[src/rtl/upsamp_fir_pkg.sv]
// Shared types and sizing helpers for the polyphase interpolator.
package upsamp_fir_pkg;

  typedef enum logic {
    IDLE = 1'b0,
    EMIT = 1'b1
  } state_e;

  // Smallest r with 2**r >= v (0 for v <= 1).
  function automatic int unsigned clog2(input int unsigned v);
    int unsigned r;
    r = 0;
    for (int unsigned i = 0; i < 32; i++) begin
      if ((64'(1) << i) < 64'(v)) r = i + 1;
    end
    return r;
  endfunction

  // Taps per polyphase branch.
  function automatic int unsigned tpp(input int unsigned taps, input int unsigned l);
    return (taps + l - 1) / l;
  endfunction

  // Accumulator width that cannot overflow for TPP products.
  function automatic int unsigned accw(input int unsigned dw, input int unsigned cw,
                                       input int unsigned n);
    return dw + cw + clog2(n);
  endfunction

endpackage

[src/rtl/upsamp_fir_coeff_bank.sv]
// Runtime-loadable coefficient register file; presents the TPP taps of one
// polyphase branch combinationally.
module upsamp_fir_coeff_bank
  import upsamp_fir_pkg::*;
#(
  parameter int unsigned L    = 4,
  parameter int unsigned TAPS = 72,
  parameter int unsigned CW   = 8,
  parameter int unsigned AW   = 7,
  parameter int unsigned TPP  = tpp(TAPS, L),
  parameter int unsigned PW   = clog2(L)
) (
  input  logic                    clk,
  input  logic                    rst,
  input  logic                    cfg_we_i,
  input  logic [AW-1:0]           cfg_addr_i,
  input  logic [CW-1:0]           cfg_data_i,
  input  logic [PW-1:0]           phase_i,
  output logic [TPP-1:0][CW-1:0]  coef_o
);

  localparam int unsigned DEPTH = 2 ** AW;

  logic [CW-1:0] mem_q [DEPTH];

  // Single write port; addresses beyond the prototype length are dropped.
  always_ff @(posedge clk or posedge rst) begin
    if (rst) begin
      for (int unsigned i = 0; i < DEPTH; i++) mem_q[i] <= '0;
    end else if (cfg_we_i && (32'(cfg_addr_i) < TAPS)) begin
      mem_q[cfg_addr_i] <= cfg_data_i;
    end
  end

  // Branch p uses h[k*L+p]; zero padding past TAPS.
  always_comb begin
    coef_o = '0;
    for (int unsigned k = 0; k < TPP; k++) begin
      if ((k * L + 32'(phase_i)) < TAPS) begin
        coef_o[k] = mem_q[AW'(k * L + 32'(phase_i))];
      end
    end
  end

endmodule

[src/rtl/upsamp_fir_interp.sv]
// Polyphase upsample-by-L FIR interpolator with valid/ready flow control.
// Define UPSAMP_FIR_SAT_EN for output saturation and the sticky sat_flag port.
module upsamp_fir_interp
  import upsamp_fir_pkg::*;
#(
  parameter int unsigned L         = 4,
  parameter int unsigned TAPS      = 72,
  parameter int unsigned DW        = 4,
  parameter int unsigned CW        = 8,
  parameter int unsigned OW        = 12,
  parameter int unsigned OUT_SHIFT = 0,
  parameter int unsigned AW        = 7
) (
  input  logic                  clk,
  input  logic                  rst,
  input  logic                  in_valid,
  output logic                  in_ready,
  input  logic [DW-1:0]         in_data,
  output logic                  out_valid,
  input  logic                  out_ready,
  output logic [OW-1:0]         out_data,
  output logic [clog2(L)-1:0]   out_phase,
  input  logic                  cfg_we,
  input  logic [AW-1:0]         cfg_addr,
  input  logic [CW-1:0]         cfg_data
`ifdef UPSAMP_FIR_SAT_EN
  ,
  output logic                  sat_flag
`endif
);

  localparam int unsigned TPP    = tpp(TAPS, L);
  localparam int unsigned PW     = clog2(L);
  localparam int unsigned PROD_W = DW + CW;
  localparam int unsigned ACCW   = accw(DW, CW, TPP);
  localparam int unsigned EW     = ((ACCW > OW) ? ACCW : OW) + 1;
  localparam logic [PW-1:0] LAST_PHASE = PW'(L - 1);

  state_e                 state_q, state_d;
  logic [PW-1:0]          phase_q, phase_d;
  logic                   out_valid_q, out_valid_d;
  logic [OW-1:0]          out_data_q, out_data_d;
  logic [TPP-1:0][DW-1:0] x_q, x_d;

  logic                   in_ready_c;
  logic                   shift_c;
  logic                   load_c;
  logic [PW-1:0]          load_phase_c;
  logic [TPP-1:0][CW-1:0] coef_c;
  logic signed [PROD_W-1:0] prod_c [TPP];
  logic signed [ACCW-1:0] acc_c;
  logic signed [ACCW-1:0] shifted_c;
  logic signed [EW-1:0]   wide_c;
  logic [OW-1:0]          res_c;

  upsamp_fir_coeff_bank #(
    .L    (L),
    .TAPS (TAPS),
    .CW   (CW),
    .AW   (AW),
    .TPP  (TPP),
    .PW   (PW)
  ) u_coeff_bank (
    .clk        (clk),
    .rst        (rst),
    .cfg_we_i   (cfg_we),
    .cfg_addr_i (cfg_addr),
    .cfg_data_i (cfg_data),
    .phase_i    (load_phase_c),
    .coef_o     (coef_c)
  );

  // Frame sequencing: one symbol in, L phases out; last-phase handshake may
  // take the next symbol in the same cycle so there is no bubble.
  always_comb begin
    state_d      = state_q;
    phase_d      = phase_q;
    out_valid_d  = out_valid_q;
    in_ready_c   = 1'b0;
    shift_c      = 1'b0;
    load_c       = 1'b0;
    load_phase_c = phase_q;
    case (state_q)
      IDLE: begin
        in_ready_c = 1'b1;
        if (in_valid) begin
          shift_c      = 1'b1;
          load_c       = 1'b1;
          load_phase_c = '0;
          state_d      = EMIT;
        end
      end
      EMIT: begin
        if (out_ready) begin
          if (phase_q == LAST_PHASE) begin
            in_ready_c = 1'b1;
            if (in_valid) begin
              shift_c      = 1'b1;
              load_c       = 1'b1;
              load_phase_c = '0;
            end else begin
              out_valid_d = 1'b0;
              state_d     = IDLE;
            end
          end else begin
            load_c       = 1'b1;
            load_phase_c = phase_q + PW'(1);
          end
        end
      end
      default: state_d = IDLE;
    endcase
    if (load_c) begin
      out_valid_d = 1'b1;
      phase_d     = load_phase_c;
    end
  end

  // Post-shift delay line feeds the MAC so phase 0 sees the new symbol.
  always_comb begin
    x_d = x_q;
    if (shift_c) begin
      x_d[0] = in_data;
      for (int unsigned k = 1; k < TPP; k++) x_d[k] = x_q[k-1];
    end
  end

  always_comb begin
    acc_c = '0;
    for (int unsigned k = 0; k < TPP; k++) begin
      prod_c[k] = PROD_W'($signed(x_d[k])) * PROD_W'($signed(coef_c[k]));
      acc_c     = acc_c + ACCW'(prod_c[k]);
    end
    shifted_c = acc_c >>> OUT_SHIFT;
    wide_c    = EW'(shifted_c);
  end

`ifdef UPSAMP_FIR_SAT_EN
  localparam logic signed [EW-1:0] LIM_HI = {{(EW-OW+1){1'b0}}, {(OW-1){1'b1}}};
  localparam logic signed [EW-1:0] LIM_LO = {{(EW-OW+1){1'b1}}, {(OW-1){1'b0}}};

  logic clamp_c;
  logic sat_q, sat_d;

  always_comb begin
    clamp_c = 1'b0;
    res_c   = wide_c[OW-1:0];
    if (wide_c > LIM_HI) begin
      clamp_c = 1'b1;
      res_c   = LIM_HI[OW-1:0];
    end else if (wide_c < LIM_LO) begin
      clamp_c = 1'b1;
      res_c   = LIM_LO[OW-1:0];
    end
    sat_d = sat_q | (load_c & clamp_c);
  end

  always_ff @(posedge clk or posedge rst) begin
    if (rst) sat_q <= 1'b0;
    else     sat_q <= sat_d;
  end

  assign sat_flag = sat_q;
`else
  logic unused_wide_c;

  // Wrap-around: keep the low OW bits.
  assign res_c         = wide_c[OW-1:0];
  assign unused_wide_c = ^wide_c[EW-1:OW];
`endif

  always_comb begin
    out_data_d = out_data_q;
    if (load_c) out_data_d = res_c;
  end

  always_ff @(posedge clk or posedge rst) begin
    if (rst) begin
      state_q     <= IDLE;
      phase_q     <= '0;
      out_valid_q <= 1'b0;
      out_data_q  <= '0;
      x_q         <= '0;
    end else begin
      state_q     <= state_d;
      phase_q     <= phase_d;
      out_valid_q <= out_valid_d;
      out_data_q  <= out_data_d;
      x_q         <= x_d;
    end
  end

  assign in_ready  = in_ready_c;
  assign out_valid = out_valid_q;
  assign out_data  = out_data_q;
  assign out_phase = phase_q;

endmodule
[config.mk]
export PLATFORM = asap7
export DESIGN_NAME = upsamp_fir_interp
export DESIGN_NICKNAME = d
export VERILOG_FILES = /design/src/rtl/upsamp_fir_pkg.sv /design/src/rtl/upsamp_fir_coeff_bank.sv /design/src/rtl/upsamp_fir_interp.sv
export SDC_FILE = /design/constraint.sdc
export NUM_CORES = 2
export LEC_CHECK = 0
export BUFFER_PORTS_ARGS = -buffer_cell BUFx2_ASAP7_75t_R
export CORE_MARGIN = 3
export CORE_UTILIZATION = 55
export CORNER = BC
export CTS_CLUSTER_DIAMETER = 40
export DETAILED_ROUTE_END_ITERATION = 8
export PLACE_DENSITY = 0.73
export SLEW_MARGIN = 10
export SYNTH_ARGS = -nofsm -noshare
export SYNTH_HDL_FRONTEND = slang
export SYNTH_HIERARCHICAL = 1
export SYNTH_MINIMUM_KEEP_SIZE = 0
export SYNTH_SLANG_ARGS = --single-unit
[constraint.sdc]
# times in ps, capacitances in fF
create_clock -name clk -period 3280 [get_ports clk]
set_input_delay 656 -clock clk [delete_from_list [all_inputs] [get_ports clk]]
set_output_delay 656 -clock clk [all_outputs]
set_load 1 [all_outputs]
[asap7_excerpts/config.mk]
# From asap7/config.mk (excerpt)
# A value set with ?= is a default, which the design's own settings replace.
export DONT_USE_CELLS          = *x1p*_ASAP7* *xp*_ASAP7*
export DONT_USE_CELLS          += SDF* ICG*
export MIN_ROUTING_LAYER       ?= M2
export MIN_CLK_ROUTING_LAYER   ?= M4
export MAX_ROUTING_LAYER       ?= M7
[asap7_excerpts/tech.lef]
# From asap7/lef/asap7_tech_1x_201209.lef (excerpt)
LAYER M2
  TYPE ROUTING ;
  DIRECTION HORIZONTAL ;
  WIDTH 0.018 ;
  PITCH 0.045 0.036 ;
END M2
LAYER M3
  TYPE ROUTING ;
  DIRECTION VERTICAL ;
  PITCH 0.036 ;
  WIDTH 0.018 ;
END M3
LAYER M4
  TYPE ROUTING ;
  DIRECTION HORIZONTAL ;
  PITCH 0.048 ;
  WIDTH 0.024 ;
END M4
LAYER M5
  TYPE ROUTING ;
  DIRECTION VERTICAL ;
  PITCH 0.048 ;
  WIDTH 0.024 ;
END M5
LAYER M6
  TYPE ROUTING ;
  DIRECTION HORIZONTAL ;
  PITCH 0.064 ;
  WIDTH 0.032 ;
END M6
LAYER M7
  TYPE ROUTING ;
  DIRECTION VERTICAL ;
  PITCH 0.064 ;
  WIDTH 0.032 ;
  TYPE ROUTING ;
  DIRECTION VERTICAL ;
END M7
# From asap7/lef/asap7sc7p5t_28_R_1x_220121a.lef (excerpt)
SITE asap7sc7p5t
  CLASS CORE ;
  SIZE 0.054 BY 0.270 ;
END asap7sc7p5t
[asap7_excerpts/setRC.tcl]
# From asap7/setRC.tcl (excerpt)
# kohm/um and fF/um, for estimates until the routed wires are extracted.
set_layer_rc -layer M2 -resistance 4.62311E-02 -capacitance 1.84542E-01
set_layer_rc -layer M3 -resistance 3.63251E-02 -capacitance 1.53955E-01
set_layer_rc -layer M4 -resistance 2.03083E-02 -capacitance 1.89434E-01
set_layer_rc -layer M5 -resistance 1.93005E-02 -capacitance 1.71593E-01
set_layer_rc -layer M6 -resistance 1.18619E-02 -capacitance 1.76146E-01
set_layer_rc -layer M7 -resistance 1.25311E-02 -capacitance 1.47030E-01
set_wire_rc -signal -resistance 3.23151E-02 -capacitance 1.73323E-01
set_wire_rc -clock -resistance 5.13971E-02 -capacitance 1.44549E-01
[asap7_excerpts/cells.lib]
/* Excerpt of the cell library that the flow read, with its values unchanged. Cells: for some kinds
   of gate, the type with the most instances after synthesis. Some cells of the worst setup path
   after synthesis are included. Some of that path's arcs have their delay table, in full. Where
   several tables fit an arc's edges, the slowest sets its delay; tables that set no delay on this
   path are left out. Units and nominal conditions, the same in each file, are given once.
   Everything else is left out. */
/* asap7/lib/NLDM/asap7sc7p5t_AO_RVT_FF_nldm_211120.lib.gz */
library (asap7sc7p5t_AO_RVT_FF_nldm_211120) {
  delay_model : table_lookup;
  capacitive_load_unit (1,ff);
  leakage_power_unit : "1pW";
  time_unit : "1ps";
  voltage_unit : "1V";
  nom_temperature : 0;
  nom_voltage : 0.77;
  operating_conditions (PVT_0P77V_0C) {
    process : 1;
    temperature : 0;
    voltage : 0.77;
  }
  lu_table_template (delay_template_7x7_x1) {
    variable_1 : input_net_transition;
    variable_2 : total_output_net_capacitance;
  }
  cell (AO21x1_ASAP7_75t_R) {
    area : 0.08748;
    pin (Y) {
      direction : output;
      function : "(A1 * A2) + (B)";
      timing () {
        related_pin : "A1";
        timing_sense : positive_unate;
        timing_type : combinational;
        cell_fall (delay_template_7x7_x1) {
          index_1 ("5, 10, 20, 40, 80, 160, 320");
          index_2 ("0.72, 1.44, 2.88, 5.76, 11.52, 23.04, 46.08");
          values ( \
            "14.2571, 16.4411, 20.2241, 27.1479, 40.5492, 67.1766, 120.356", \
            "15.7496, 17.9323, 21.7202, 28.649, 42.0583, 68.6894, 121.87", \
            "18.6259, 20.8265, 24.6215, 31.5558, 44.9752, 71.6158, 124.8", \
            "22.8343, 25.0844, 28.9883, 36.0342, 49.4996, 76.1285, 129.303", \
            "28.8652, 31.261, 35.103, 42.2648, 55.7363, 82.5066, 135.692", \
            "37.7409, 40.306, 44.4185, 51.5643, 65.0574, 91.8543, 145.171", \
            "51.3679, 54.197, 58.655, 65.942, 79.5256, 106.239, 159.547" \
          );
        }
      }
    }
    pin (A1) {
      direction : input;
      capacitance : 0.620008;
    }
    pin (A2) {
      direction : input;
      capacitance : 0.634173;
    }
    pin (B) {
      direction : input;
      capacitance : 0.634463;
    }
  }
}
/* asap7/lib/NLDM/asap7sc7p5t_INVBUF_RVT_FF_nldm_220122.lib.gz */
library (asap7sc7p5t_INVBUF_RVT_FF_nldm_211120) {
  cell (INVx1_ASAP7_75t_R) {
    area : 0.04374;
    leakage_power () {
      value : 32.6162;
    }
    pin (Y) {
      direction : output;
      function : "!A";
    }
    pin (A) {
      direction : input;
      capacitance : 0.683716;
    }
  }
}
/* asap7/lib/NLDM/asap7sc7p5t_OA_RVT_FF_nldm_211120.lib.gz */
library (asap7sc7p5t_OA_RVT_FF_nldm_211120) {
  cell (OA21x2_ASAP7_75t_R) {
    area : 0.10206;
    leakage_power () {
      value : 118.393;
    }
    pin (Y) {
      direction : output;
      function : "(A1 * B) + (A2 * B)";
    }
    pin (A1) {
      direction : input;
      capacitance : 0.618357;
    }
    pin (A2) {
      direction : input;
      capacitance : 0.64849;
    }
    pin (B) {
      direction : input;
      capacitance : 0.636321;
    }
  }
}
/* asap7/lib/NLDM/asap7sc7p5t_SIMPLE_RVT_FF_nldm_211120.lib.gz */
library (asap7sc7p5t_SIMPLE_RVT_FF_nldm_250407) {
  lu_table_template (delay_template_7x7) {
    variable_1 : input_net_transition;
    variable_2 : total_output_net_capacitance;
  }
  cell (FAx1_ASAP7_75t_R) {
    area : 0.20412;
    cell_leakage_power : 145.43;
    leakage_power () {
      value : 145.43;
    }
    pin (CON) {
      direction : output;
      function : "(!A * !B) + (!A * !CI) + (!B * !CI)";
    }
    pin (SN) {
      direction : output;
      function : "(A * B * !CI) + (A * !B * CI) + (!A * B * CI) + (!A * !B * !CI)";
    }
    pin (A) {
      direction : input;
      capacitance : 2.04328;
    }
    pin (B) {
      direction : input;
      capacitance : 2.24198;
    }
    pin (CI) {
      direction : input;
      capacitance : 1.65129;
    }
  }
  cell (NAND2x1_ASAP7_75t_R) {
    area : 0.08748;
    cell_leakage_power : 73.0228;
    leakage_power () {
      value : 73.0228;
    }
    pin (Y) {
      direction : output;
      function : "(!A) + (!B)";
    }
    pin (A) {
      direction : input;
      capacitance : 1.07898;
    }
    pin (B) {
      direction : input;
      capacitance : 1.08055;
    }
  }
  cell (XNOR2x1_ASAP7_75t_R) {
    area : 0.17496;
    pin (Y) {
      direction : output;
      function : "(A * B) + (!A * !B)";
      timing () {
        related_pin : "B";
        timing_sense : positive_unate;
        timing_type : combinational;
        when : "A";
        cell_rise (delay_template_7x7) {
          index_1 ("5, 10, 20, 40, 80, 160, 320");
          index_2 ("0.72, 1.44, 2.88, 5.76, 11.52, 23.04, 46.08");
          values ( \
            "14.3222, 15.7682, 18.2231, 22.494, 30.3464, 45.5787, 75.8628", \
            "15.2475, 16.6891, 19.1478, 23.4367, 31.2991, 46.5346, 76.8268", \
            "16.9695, 18.4264, 20.9045, 25.2026, 33.086, 48.3294, 78.6228", \
            "19.5197, 21.0044, 23.5344, 27.9265, 35.9312, 51.2158, 81.4997", \
            "23.2016, 24.7284, 27.3424, 31.7906, 39.8175, 55.2088, 85.5677", \
            "27.9449, 29.6063, 32.3423, 36.9622, 45.0867, 60.4646, 90.863", \
            "33.4665, 35.3585, 38.4442, 43.3694, 51.7756, 67.3256, 97.8166" \
          );
        }
      }
    }
    pin (A) {
      direction : input;
      capacitance : 1.68122;
    }
    pin (B) {
      direction : input;
      capacitance : 1.69924;
    }
  }
}
/* asap7/lib/NLDM/asap7sc7p5t_SEQ_RVT_FF_nldm_220123.lib */
library (asap7sc7p5t_SEQ_RVT_FF_nldm_220123) {
  cell (DFFASRHQNx1_ASAP7_75t_R) {
    area : 0.37908;
    leakage_power () {
      value : 190.671;
    }
    pin (QN) {
      direction : output;
      function : "IQN";
    }
    pin (CLK) {
      direction : input;
      capacitance : 0.503152;
    }
    pin (D) {
      direction : input;
      capacitance : 0.623429;
    }
    pin (RESETN) {
      direction : input;
      capacitance : 0.802909;
    }
    pin (SETN) {
      direction : input;
      capacitance : 1.16446;
    }
    ff (IQN,IQNN) {
      clear : "!SETN";
      clocked_on : "CLK";
      next_state : "!D";
      preset : "!RESETN";
    }
  }
}
== Cells and area after synthesis, for the excerpt's cell types ==
Instances and area
  INVx1: count 1444, area 63.161 µm²
  DFFASRHQNx1: count 664, area 251.709 µm²
  OA21x2: count 651, area 66.441 µm²
  FAx1: count 566, area 115.532 µm²
  NAND2x1: count 494, area 43.215 µm²
  AO21x1: count 314, area 27.469 µm²
  XNOR2x1: count 12, area 2.100 µm²
  types not in the excerpt (37): count 2268, area 228.031 µm²
  all cells: count 6413, area 797.657 µm²

== Cell delays on the worst setup path before layout ==
No wires, ideal clock.
Launch
  path kind: input port to flip-flop
  arrival at the input port: 656.0 ps
Arcs
  BUFx2: pins A to Y, edge in and out fall to fall, input transition 0.0 ps, load capacitance 7.97 fF, cell delay 20.5 ps
  BUFx3: pins A to Y, edge in and out fall to fall, input transition 22.6 ps, load capacitance 5.88 fF, cell delay 21.9 ps
  BUFx2: pins A to Y, edge in and out fall to fall, input transition 13.3 ps, load capacitance 5.99 fF, cell delay 22.3 ps
  BUFx2: pins A to Y, edge in and out fall to fall, input transition 17.9 ps, load capacitance 6.02 fF, cell delay 23.8 ps
  AO21x1: pins A1 to Y, edge in and out fall to fall, input transition 18.0 ps, load capacitance 2.09 fF, cell delay 22.0 ps
  NAND2x1: pins A to Y, edge in and out fall to rise, input transition 14.0 ps, load capacitance 0.58 fF, cell delay 10.1 ps
  BUFx2: pins A to Y, edge in and out rise to rise, input transition 10.5 ps, load capacitance 5.19 fF, cell delay 20.1 ps
  BUFx2: pins A to Y, edge in and out rise to rise, input transition 18.4 ps, load capacitance 5.77 fF, cell delay 23.1 ps
  BUFx2: pins A to Y, edge in and out rise to rise, input transition 20.2 ps, load capacitance 11.04 fF, cell delay 30.6 ps
  NOR2x1: pins B to Y, edge in and out rise to fall, input transition 35.6 ps, load capacitance 0.63 fF, cell delay 10.2 ps
  AO21x1: pins B to Y, edge in and out fall to fall, input transition 11.5 ps, load capacitance 0.63 fF, cell delay 16.1 ps
  AO21x1: pins A2 to Y, edge in and out fall to fall, input transition 7.0 ps, load capacitance 4.98 fF, cell delay 25.0 ps
  [... 24 more ...]
  XNOR2x2: pins B to Y, edge in and out rise to fall, input transition 7.7 ps, load capacitance 1.08 fF, cell delay 24.6 ps
  XNOR2x2: pins A to Y, edge in and out fall to rise, input transition 7.7 ps, load capacitance 1.08 fF, cell delay 20.8 ps
  XNOR2x2: pins A to Y, edge in and out rise to fall, input transition 7.9 ps, load capacitance 1.08 fF, cell delay 24.6 ps
  XNOR2x2: pins A to Y, edge in and out fall to rise, input transition 7.7 ps, load capacitance 1.01 fF, cell delay 20.7 ps
  XNOR2x2: pins B to Y, edge in and out rise to fall, input transition 7.7 ps, load capacitance 1.08 fF, cell delay 24.6 ps
  XNOR2x2: pins A to Y, edge in and out fall to rise, input transition 7.7 ps, load capacitance 1.68 fF, cell delay 21.7 ps
  XNOR2x1: pins B to Y, edge in and out rise to rise, input transition 9.6 ps, load capacitance 1.08 fF, cell delay 15.9 ps
  XNOR2x2: pins A to Y, edge in and out rise to fall, input transition 12.9 ps, load capacitance 1.08 fF, cell delay 25.9 ps
  XNOR2x2: pins A to Y, edge in and out fall to rise, input transition 7.7 ps, load capacitance 1.64 fF, cell delay 21.7 ps
  XNOR2x1: pins A to Y, edge in and out rise to rise, input transition 9.5 ps, load capacitance 1.64 fF, cell delay 17.3 ps
  XNOR2x1: pins A to Y, edge in and out rise to rise, input transition 15.8 ps, load capacitance 0.65 fF, cell delay 17.1 ps
  OA21x2: pins A2 to Y, edge in and out rise to rise, input transition 12.3 ps, load capacitance 0.62 fF, cell delay 15.8 ps
At the end point
  arrival time: 1703.3 ps
  required time: 3265.3 ps
  setup slack: 1562.0 ps

==> flow_summary_export.csv <==
group,metric,value,unit
final_layout,diodes,0,
global_route,grt_pass1_vias,49100,
timing,slew_headroom,-15.4,%
synthesis,yosysSeqAreaShare,31.6,%
placement,gp_congestion,0.640,
placement,place.detailed.hpwl,14200,microns
route,ant_nets,0,
route,detail_route.wl_per_cell,2.67,microns
timing,finalSetupViolations,0,
die,rows,140,
die,dieHeight,44.1,microns
synthesis,ys_seq_elements,664,
worst_setup_path,cp_max_fo,131,
worst_setup_path,slowest_stage,"BUFx3",
synthesis,netlist_instances,6413,
die,start_util,55.5,%
clock_network,cts_setup_buffers,0,
worst_setup_path,worst_path_most_repeated_cell,"XNOR2x2",
clock_network,clockBufferDepth,3,
timing,skew,11.0,ps
synthesis,synth_area_leaders,"DFFASRHQNx1 (32%), FAx1 (14%), OA21x2 (8.3%)",
synthesis,syn_area_per_cell,0.124,sq um
final_layout,nFillCells,7546,
global_route,track_usage,11.6,%
synthesis,synth_flop_cell,"DFFASRHQNx1",
clock_network,cts_htree_levels,2,
timing,slew_viol_final,48,
clock_network,cts_buffers,39,
global_route,grt_max_degree,132,
global_route,grt_overflow,0,
route,vias_per_cell,7.71,
die,coreArea,0.00144,sq mm
final_layout,area_growth,3.81,%
clock_network,cts_root_buf,"BUFx8",
route,route.detailed.drc,0,
route,wirelength,19200,microns
die,io_pins,40,
final_layout,drive_gt1_share,25.5,%
synthesis,netlist-cell-type-count,44,
timing,fin_crit,1967,ps
die,dieWidth,44.1,microns
final_layout,seq_area,252,sq um
die,dieArea,0.00194,sq mm
synthesis,synth_top_area_share,31.6,%
run_status,failed_checks,"max-slew violations",
run_status,status,"complete, but fails checks",
worst_setup_path,max_stage_delay,73,ps
global_route,grt_pass1_wl,28800,microns
route,drt_iter0_drc,1577,
clock_network,clkLatencyLatePin,83,ps
flow_run,drv_cap,0,
final_layout,multi_input_comb_area,449,sq um
placement,io_buffers,39,
clock_network,cts_sinks,664,
final_layout,final_cell_mix,"INVx1 (1,441), DFFASRHQNx1 (664), TIEHIx1 (664), OA21x2 (651), FAx1 (566)",
worst_setup_path,critPathBufInv,8,
worst_setup_path,endpoint_kind,"register",
synthesis,yosysWarningCount,33,
final_layout,fin_nets,7378,
route,route.m3.wl,9500,microns
worst_setup_path,critical_path_class,"input pin to register",
timing,finalSetupTns,0,ps
timing,finalHoldViolCount,0,
route,wl_m2,6110,microns
timing,rsz0062_at_grt,"false",
synthesis,syn_area,798,sq um
clock_network,cts.clk_slew.worst_paths,15,ps
route,drtPass1Iterations,6,
timing,min_period_over_period,60.0,%
synthesis,async_reset_ff_share,100,%
synthesis,yosys.area.top_type,"DFFASRHQNx1",
worst_setup_path,cp.required,3343,ps
timing,tightest_slew,369,ps
final_layout,final_common_cell,"INVx1",
clock_network,ctsResizeCount,0,
route,vias,55300,
worst_setup_path,cp_data_arrival_time,2030,ps
clock_network,hold_buffers,0,
clock_network,cts_tree,"built",
route,wl_m4,3210,microns
worst_setup_path,critical-path-top-delay-family,"adder cells",
worst_setup_path,cp-start-kind,"input pin",
worst_hold_path,hold_path_class,"register to register",
timing,fmax,508,MHz
[sequential cells by signal, summed over array words and instances, names as in the netlist]
| name | count |
|---|---|
| u_coeff_bank/mem_q | 576 |
| x_q | 72 |
| out_data | 12 |
| out_phase | 2 |
| out_valid | 1 |
| state_q | 1 |
[layer usage]
| metal | vias to the layer above | global-route usage [%] | share of wire (%) |
|---|---|---|---|
| M4 | 244 | 3.50 | 17 |
| M7 | - | 0 | 0 |
| M2 | 31600 | 28.1 | 32 |
| M5 | 14 | 1.31 | 1.6 |
| M6 | 0 | 0 | 0.15 |
| M3 | 4991 | 23.7 | 50 |
| M1 | 18400 | - | - |
[cell type report]
cell class                 instances  area share, %
timing repair buffer              82          0.910
inverter                        1454           7.71
tap                              351           1.24
sequential                       664           30.4
clock inverter                    15          0.401
clock buffer                      52           1.65
tie                              664           3.51
multi-input combinational       3883           54.2
[stage by stage]
stage | std cells | hold WS, ps | setup WS, ps | cell area [sq um] | utilization (%)
after floorplan | 7075 | 37.1 | 1514 | 827 | -
after global placement | 7096 | 38.3 | 1328 | 810 | 56.4
after detailed placement | 7096 | 39.0 | 1316 | 810 | 56.4
after CTS | 7163 | 39.1 | 1402 | 827 | 57.6
after global routing | 7165 | 41.0 | 1301 | 828 | 57.6
final | 7165 | 39.4 | 1313 | 828 | 57.6
[worst paths after layout]
kind	slack, ps	cells past startpoint	end	from
worst max-delay path	1313	39	out_data[11]	out_ready
max in group asynchronous	2359	5	u_coeff_bank/mem_q[610]	rst
worst min-delay path	39	1	out_valid	out_valid
worst min register to register	39	1	out_valid	out_valid
worst max register to register	1829	39	out_data[11]	out_phase[0]
min in group asynchronous	602	2	u_coeff_bank/mem_q[989]	rst
[cell families (layout without fill, tap and decap cells)]
| logic type | count (synthesis) | count (layout) | share of synthesized area (%) |
|---|---|---|---|
| buffers and inverters | 1864 | 1603 | 12.2 |
| AND/OR/NAND/NOR | 1765 | 1765 | 19.5 |
| AO/OA/AOI/OAI | 1209 | 1209 | 15.5 |
| flip-flops | 664 | 664 | 31.6 |
| adder cells (fa/ha/maj) | 616 | 616 | 15.3 |
| XOR/XNOR | 293 | 293 | 5.91 |
| other | 2 | 664 | 0.0110 |
[synthesized netlist by cell type, types with 121 or more instances]
master	instances
NOR2x1	283
XNOR2x2	214
AND2x2	354
OA211x2	157
OA21x2	651
AND3x1	121
NAND2x1	494
DFFASRHQNx1	664
OR3x1	402
FAx1	566
INVx1	1444
BUFx2	305
AO21x1	314
Power is not shown: default switching activity piles up to over one toggle a cycle in this logic, so the estimate is an artifact.
